## config.mk

```make
export PLATFORM = asap7
export DESIGN_NAME = line_fetch
export DESIGN_NICKNAME = d
export VERILOG_FILES = /design/src/rtl/line_fetch.sv
export SDC_FILE = /design/constraint.sdc
export NUM_CORES = 2
export LEC_CHECK = 0
export ABC_CLOCK_PERIOD_IN_PS = 1349
export BUFFER_PORTS_ARGS = -buffer_cell BUFx2_ASAP7_75t_R
export CAP_MARGIN = 20
export CORE_ASPECT_RATIO = 0.7
export CORE_MARGIN = 0.5
export CORE_UTILIZATION = 57
export CORNER = WC
export DETAILED_ROUTE_END_ITERATION = 6
export PLACE_DENSITY = 0.78
export SYNTH_ARGS = -nofsm -noshare
export SYNTH_HDL_FRONTEND = slang
export SYNTH_SLANG_ARGS = --single-unit
```

## constraint.sdc

```tcl
# times in ps, capacitances in fF
create_clock -name clk_i -period 1349 [get_ports clk_i]
set_input_delay 269.8 -clock clk_i [delete_from_list [all_inputs] [get_ports clk_i]]
set_output_delay 269.8 -clock clk_i [all_outputs]
set_load 2 [all_outputs]
```

## src/rtl/line_fetch.sv

```systemverilog
// Line fetcher: splits a word-addressed line into row-safe bursts of up to 4 words
// and streams the read data through a credit-guarded FWFT FIFO. Optional macro: LINE_FETCH_ABORT_EN.
module line_fetch #(
  parameter int DEPTH    = 64,
  parameter int MAXWORDS = 2048
) (
  input  logic        clk_i,
  input  logic        rstn_i,
  input  logic        start_i,
  input  logic [22:0] base_i,
  input  logic [11:0] nwords_i,
`ifdef LINE_FETCH_ABORT_EN
  input  logic        abort_i,
`endif
  output logic        busy_o,
  output logic        done_o,
  output logic [22:0] memaddr_o,
  output logic [1:0]  memlen_o,
  output logic        memwr_o,
  output logic        memreq_o,
  input  logic        memready_i,
  input  logic        memack_i,
  input  logic [31:0] memrdata_i,
  output logic [31:0] outdata_o,
  output logic        outvalid_o,
  input  logic        outready_i
);
  localparam int AW = $clog2(DEPTH);
  localparam int CW = AW + 1;
  localparam logic [CW:0] DEPTH_W = (CW+1)'(DEPTH);
  localparam logic [11:0] MAXLEN  = 12'(MAXWORDS);

  typedef enum logic [1:0] {IDLE, ISSUE, DRAIN} state_t;

  state_t          state_q, state_d;
  logic [22:0]     addr_q, addr_d;
  logic [11:0]     rem_q, rem_d;
  logic [CW-1:0]   outst_q, outst_d;
  logic            done_q, done_d;
  logic            disc_q, disc_d;
  logic [AW-1:0]   wr_ptr_q, wr_ptr_d, rd_ptr_q, rd_ptr_d;
  logic [CW-1:0]   cnt_q, cnt_d;
  logic            pend_q;
  logic [31:0]     pend_data_q;
  logic [31:0]     mem [DEPTH];

  logic [8:0]      row_left;
  logic [2:0]      blen, blen_m1;
  logic [CW:0]     used;
  logic            credit_ok, accept, ack_take, push, pop, flush, wr_en, abort_now;
  logic [11:0]     len_in;
  logic [CW-1:0]   inc, dec;

`ifdef LINE_FETCH_ABORT_EN
  assign abort_now = abort_i && (state_q != IDLE);
`else
  assign abort_now = 1'b0;
`endif

  // Burst length: at most 4, never past the line end or the current 256-word row.
  always_comb begin
    row_left = 9'd256 - {1'b0, addr_q[7:0]};
    blen     = (rem_q >= 12'd4) ? 3'd4 : rem_q[2:0];
    if ({6'd0, blen} > row_left) blen = row_left[2:0];
    blen_m1  = blen - 3'd1;
  end

  // Words already in flight or buffered reserve FIFO space, so overflow cannot happen.
  assign used      = {1'b0, cnt_q} + {{CW{1'b0}}, pend_q} + {1'b0, outst_q};
  assign credit_ok = (DEPTH_W - used) >= {{(CW-2){1'b0}}, blen};

  assign memreq_o  = (state_q == ISSUE) && (blen != 3'd0) && credit_ok;
  assign memaddr_o = addr_q;
  assign memlen_o  = (state_q == ISSUE) ? blen_m1[1:0] : 2'd0;
  assign memwr_o   = 1'b0;

  assign accept   = memreq_o && memready_i;
  assign ack_take = memack_i && (outst_q != '0);
  assign flush    = abort_now;
  assign push     = ack_take && !disc_q && !flush;
  assign pop      = (cnt_q != '0) && outready_i && !flush;
  assign wr_en    = pend_q && !flush;
  assign len_in   = (nwords_i > MAXLEN) ? MAXLEN : nwords_i;
  assign inc      = accept ? {{(CW-3){1'b0}}, blen} : '0;
  assign dec      = ack_take ? {{(CW-1){1'b0}}, 1'b1} : '0;

  always_comb begin
    state_d = state_q;
    addr_d  = addr_q;
    rem_d   = rem_q;
    done_d  = 1'b0;
    disc_d  = disc_q;
    outst_d = outst_q + inc - dec;
    case (state_q)
      IDLE: begin
        if (start_i) begin
          if (len_in == 12'd0) begin
            done_d = 1'b1;
          end else begin
            addr_d  = base_i;
            rem_d   = len_in;
            state_d = ISSUE;
          end
        end
      end
      ISSUE: begin
        if (accept) begin
          addr_d = addr_q + {20'd0, blen};
          rem_d  = rem_q - {9'd0, blen};
          if (rem_q == {9'd0, blen}) state_d = DRAIN;
        end
      end
      DRAIN: begin
        if (outst_q == '0) begin
          state_d = IDLE;
          done_d  = 1'b1;
          disc_d  = 1'b0;
        end
      end
      default: state_d = IDLE;
    endcase
    if (abort_now && (state_q == ISSUE)) state_d = DRAIN;
    if (abort_now && (state_d != IDLE)) disc_d = 1'b1;
  end

  always_comb begin
    wr_ptr_d = wr_ptr_q + (wr_en ? {{(AW-1){1'b0}}, 1'b1} : '0);
    rd_ptr_d = rd_ptr_q + (pop ? {{(AW-1){1'b0}}, 1'b1} : '0);
    cnt_d    = cnt_q + {{(CW-1){1'b0}}, wr_en} - {{(CW-1){1'b0}}, pop};
    if (flush) begin
      rd_ptr_d = wr_ptr_q;
      cnt_d    = '0;
    end
  end

  always_ff @(posedge clk_i or negedge rstn_i) begin
    if (!rstn_i) begin
      state_q     <= IDLE;
      addr_q      <= '0;
      rem_q       <= '0;
      outst_q     <= '0;
      done_q      <= 1'b0;
      disc_q      <= 1'b0;
      wr_ptr_q    <= '0;
      rd_ptr_q    <= '0;
      cnt_q       <= '0;
      pend_q      <= 1'b0;
      pend_data_q <= '0;
    end else begin
      state_q  <= state_d;
      addr_q   <= addr_d;
      rem_q    <= rem_d;
      outst_q  <= outst_d;
      done_q   <= done_d;
      disc_q   <= disc_d;
      wr_ptr_q <= wr_ptr_d;
      rd_ptr_q <= rd_ptr_d;
      cnt_q    <= cnt_d;
      pend_q   <= push;
      if (push) pend_data_q <= memrdata_i;
    end
  end

  // Ack data is staged one cycle before it lands in storage.
  always_ff @(posedge clk_i) begin
    if (wr_en) mem[wr_ptr_q] <= pend_data_q;
  end

  assign outdata_o  = mem[rd_ptr_q];
  assign outvalid_o = (cnt_q != '0);
  assign busy_o     = (state_q != IDLE);
  assign done_o     = done_q;
endmodule

```

# --- After elaboration in Yosys (flattened, before gate mapping) ---
# Memory sizes are Yosys's and may differ from the RTL's.
# Index checks and enable logic that the tools add are counted.
op_classes:
  addsub: 13
  mul: 0
  n_div: 0
  n_lt_le_gt_ge: 4
  eq_ne: 8
  shift: 0
  n_mux: 28
  bitwise_logic: 0
  n_reduce_logical: 15
op_table:
  columns: ["cell", "count"]
  rows:
  - ["$mux W23", 3]
  - ["$mux W12", 4]
  - ["$pmux W23 S2", 1]
  - ["$pmux W12 S2", 1]
  - ["$add A23 B3 Y23", 1]
  - ["$reduce_bool A7 Y1", 2]
  - ["$sub A7 B1 Y7", 2]
  - ["$add A6 B1 Y6", 2]
  - ["$eq A12 B3 Y1", 1]
  - ["$ge A12 B3 Y1 const B", 1]
  - ["$gt A12 B12 Y1 const B", 1]
  - ["$logic_not A12 Y1", 1]
  - ["$mux W2", 6]
  - ["$sub A12 B3 Y12", 1]
  - ["$gt A3 B9 Y1", 1]
  - ["$mux W3", 3]
  - ["$sub A9 B8 Y9 const A", 1]
  - ["$add A7 B1 Y8", 1]
  - ["$add A8 B7 Y8", 1]
  - ["$ge A8 B3 Y1", 1]
  - ["$mux W1", 8]
  - ["$ne A2 B2 Y1 const B", 4]
  - ["$sub A7 B8 Y8 const A", 1]
  - ["$add A7 B1 Y7", 1]
  - ["14 further kinds", 19]
totals:
  ff_bits: 97
  latch_bits: 0
  ramBits: 2048
  mem_bits_ro: 0
  out_inout_bits: 62
  n_memories: 1
memory_table:
  columns: ["memory", "depth", "word_bits", "rd", "rd_clocked_by_memory_dff", "wr", "line_no", "rtl"]
  rows:
  - ["mem", 64, 32, 1, 0, 1, "45", "logic [31:0] mem [DEPTH];"]

# --- Longest topological paths before layout ---
logic_depth:
  ltp_word: 11
  ltp_mapped: 25

# --- Worst setup path before layout ---
# Ideal clock, no wire load.
synth_timing:
  path_type: "register to register"
  start: "register outst_q[1]"
  end: "register outst_q[6]"
  setup_ps: 34.5
  arrival_time_ps: 1359.5
  setup_slack_ps: -45.0
  path_stages_with_launch: 26
  n_path_buf: 1
  synth_period_minus_slack_ps: 1394.0
  cell_sequence: "DFFASRHQNx1 BUFx2 INVx1 FAx1 NAND2x1 FAx1 FAx1 INVx1 FAx1 FAx1 XNOR2x2 XNOR2x2 OR5x1 AO222x2 AND3x4 AND2x2 XNOR2x2 NOR2x1 FAx1 AND2x2 OA211x2 NOR2x1 AO21x1 AND5x1 AO21x1 XNOR2x2"
synth_via:
  elab_chain_len: 8
  word_cells_on_any_way: 11
  classes_between: "add/sub (4); order compare (1); mux (2); reduce/logical (4)"
synth_lines:
  columns: ["element", "line_no", "rtl"]
  rows:
  - ["start: declaration", "38", "logic [CW-1:0] outst_q, outst_d;"]
  - ["start signal: assignment", "153", "outst_q <= outst_d;"]
  - ["$add A8 B7 Y8", "69", "assign used = {1'b0, cnt_q} + {{CW{1'b0}}, pend_q} + {1'b0, outst_q};"]
  - ["$sub A7 B8 Y8", "70", "assign credit_ok = (DEPTH_W - used) >= {{(CW-2){1'b0}}, blen};"]
  - ["$ge A8 B3 Y1", "70", null]
  - ["$logic_and A1 B1 Y1", "72", "assign memreq_o = (state_q == ISSUE) && (blen != 3'd0) && credit_ok;"]
  - ["$logic_and A1 B1 Y1", "77", "assign accept = memreq_o && memready_i;"]
  - ["$mux W3", "84", "assign inc = accept ? {{(CW-3){1'b0}}, blen} : '0;"]
  - ["$add A7 B3 Y7", "93", "outst_d = outst_q + inc - dec;"]
  - ["$sub A7 B1 Y7 (*)", "93", null]
  - ["via outst_d[6]", "38", null]
# Mark *: on every way through the listed nets, which the timed path passes. The rest lies on a longest branch.
# A chain may end at the register's enable or synchronous reset.

# --- Worst setup path in the final report ---
layout_timing:
  start: "register rd_ptr_q[0]"
  end: "output outdata_o[28]"
layout_via:
  elab_chain_len: 1
layout_lines:
  columns: ["element", "line_no", "rtl"]
  rows:
  - ["start: declaration", "41", "logic [AW-1:0] wr_ptr_q, wr_ptr_d, rd_ptr_q, rd_ptr_d;"]
  - ["start signal: assignment", "157", "rd_ptr_q <= rd_ptr_d;"]
  - ["$mem_v2 Z64 W32", null, null]
  - ["end: declaration", "24", "output logic [31:0] outdata_o,"]
# Every way passes these cells.

==> impl_metrics.ini <==
[outcome]
run_status = finished with violations
violations = slew limit

[placement]
placed_area_um2 = 1490
dp_hpwl_um = 24700
dp_cells = 11500
dpl_worst_slack_ps = 38.4
io_buffers = 133
routabilityCongestion = 0.595

[finish]
nFillCells = 12500
n_antenna_cell = 0
stdcell_count = 11700
utilization_pct = 58.2
nets = 11200
final-seq-area_um2 = 634
fin_area_um2 = 1550
areaGrowthSynthToFinish_pct = 1.77
drive_gt1_share_pct = 26.9
multiInputGateArea_um2 = 789

[critical_path]
path_common_cell = AND3x1
crit_required_ps = 1079
crit_family = buffers and inverters
cp_num_buf_inv = 3
arrival_ps = 1059
crit_path_end_kind = primary output
start_kind = register
slowest_delay_ps = 196
reg2regPathDepth = 25
crit_fanout = 69
crit_cells = 9
path_cells = INVx4 > BUFx5 > OA211x2 > OR3x1 > AND3x1 > OAI21x1 > AND3x1 > NOR2x1 > BUFx2
cpMaxStageDelayCell = DFFASRHQNx1
setup.worst_path.class = reg2out

[grt]
m4_usage_pct = 5.04
grt_pass1_wl_um = 59100
busiest_layer = M2
grt_max_degree = 113
grt_pass1_vias = 97700
gr-usage-m2_pct = 41.6
grt-ovfl-total = 0
grt_use_total_pct = 17.0
use_m3_pct = 34.0

[die]
die_w_um = 62.8
dieHeight_um = 44.3
die-area_um2 = 2780
io_pins = 135
core.rowCount = 160
core_area_um2 = 2670
start_util_pct = 57.2

[timing]
fin_skew_ps = 21.1
post-route-period-util_pct = 98.5
slew_viol_final = 98
tns_ps = 0
tightestPinTransition_ps = 366
finalSetupViolations = 0
fmax_mhz = 752
worst_slack_ps = 20.0
hold_viol = 0
relSlewSlack_pct = -14.4
fin_crit_ps = 1329
fin_hold_ws_ps = 76.4

[clocking]
root_buffer = BUFx16f
clk_pin_slew_ps = 24
clock-sinks = 2145
numCtsBuffers = 108
cts_max_level = 3
cts_tree = built
hold_buffers = 0
cts_setup_buffers = 0
post_cts_resize_count = 0
cts_max_path_buffers = 3
clock_latency_ps = 154

[logic_synthesis]
synth.avg_cell_area_um2 = 0.130
synth_seq_cells = 2145
synth_ff_type = DFFHQNx1
ys_warn_count = 1
yosysSeqAreaShare_pct = 41.6
synth.distinct_cells = 43
async_flop_share_pct = 4.52
synthesis.area_um2 = 1530
syn_inst = 11700

[routing]
routedWlPerCell_um = 3.48
post_drt_via_cell_ratio = 9.50
drtAntennaViolNets = 0
wl_um = 40700
first_iter_violations = 2974
vias = 111000
drc_errors = 0
drtPass1Iterations = 6

[power_and_ir_drop]
ir_drop_mv = 2.23
power.total_mw = 6.99
cellPowerDensity_nw_per_um2 = 4500
leakagePower_nw = 20400

[worst_hold_path]
whs_path_depth = 1
hold_class = reg2reg

[run]
cap_violations = 0
[worst register-to-register path, stage by stage (launching register included)]
cell and delay, ps:
DFFASRHQNx1 95, INVx1 44, FAx1 76, BUFx3 40, NAND2x1 25, FAx1 41, FAx1 46, INVx1 29
FAx1 72, FAx1 50, XNOR2x2 53, XNOR2x2 55, OR5x1 78, AO222x2 82, AND3x4 57, AND2x2 35
XNOR2x2 48, NOR2x1 22, FAx1 44, BUFx2 55, NAND2x1 18, AO32x1 54, AO21x1 42, AND5x1 39
AO21x1 34, XNOR2x2 43
[logic make-up (layout without fill, tap and decap cells)]
group | after synthesis | in the layout | synth area share (%)
DFF | 2145 | 2145 | 41.6
AOI/OAI and AO/OA | 4309 | 4309 | 29.6
other | 2 | 98 | 0.00573
xor gates and xnor gates | 45 | 45 | 0.473
and+or+nand+nor | 3730 | 3730 | 21.5
adders and majority gates | 12 | 12 | 0.161
buffers and inverters | 1488 | 879 | 6.71
[synthesized netlist by cell type, types with 97 or more instances]
cell | instances | area [um2]
AND2x2 | 1619 | 142
AND3x1 | 1347 | 118
AO21x1 | 1727 | 151
AOI21x1 | 1917 | 224
BUFx2 | 1257 | 91.6
DFFASRHQNx1 | 97 | 36.8
DFFHQNx1 | 2048 | 597
INVx1 | 222 | 9.71
NAND2x1 | 317 | 27.7
NOR2x1 | 100 | 8.75
OA211x2 | 319 | 37.2
OA21x2 | 225 | 23.0
OR2x2 | 124 | 10.8
OR3x1 | 178 | 15.6
[final timing paths]
path | startpoint | end | slack (ps)
max in group asynchronous | rstn_i | pend_data_q[12] | 1015
min | mem[0][1] | mem[0][1] | 76
max reg2reg | cnt_q[1] | outst_q[6] | 44
max | rd_ptr_q[0] | outdata_o[28] | 20
min in group asynchronous | rstn_i | pend_data_q[24] | 128
min reg2reg | mem[0][1] | mem[0][1] | 76
[power by group]
group          switching (mW)  internal (mW)  total, mW
logic                    1.56           1.34       2.92
registers               0.360           2.43       2.80
clock network           0.526          0.753       1.28
total                    2.45           4.53       6.99
[layout make-up]
type,instances,share of cell area (%)
tie cells,98,0.276
well taps,482,0.905
clock inverters,34,0.258
repair buffers,457,2.58
inverters,222,0.647
multi-input cells,8096,50.8
flip-flops and latches,2145,40.8
clock buffers,166,3.68
[layer usage]
layer  share of wire [%]  wire length, um  vias up
M1                     -                -    38800
M2                    33            13500    61300
M3                    47            19200    10300
M4                    17             7030      702
M5                   2.2              897       24
M6                 0.057               23        0
M7                     0                0        -
[registers in the layout (all words and copies together), names as in the netlist]
register     count
pend_q           1
pend_data_q     32
outst_q          7
state_q          2
wr_ptr_q         6
cnt_q            7
rd_ptr_q         6
rem_q           12
mem           2048
memaddr_o       23
done_o           1
[layout by cell type (no fill, tap or decap), drive strengths merged, types with 3 or more instances in the layout]
cell type,n
XNOR2,34
OR4,11
AOI22,5
AO22,21
NAND2,317
OR5,8
OAI22,4
NOR2,100
CKINVDC,4
XOR2,11
AO32,13
INV,252
NOR3,5
AO21,1727
AND2,1619
BUF,623
DFFHQN,2048
OA31,3
DFFASRHQN,97
AOI21,1917
FA,12
OA211,319
OAI21,52
AO221,10
OR2,124
OA21,225
AO211,5
OR3,178
AND3,1348
AND4,9
TIEHI,97
NAND3,9
AOI211,3
Power figures use the tool's default switching activity.
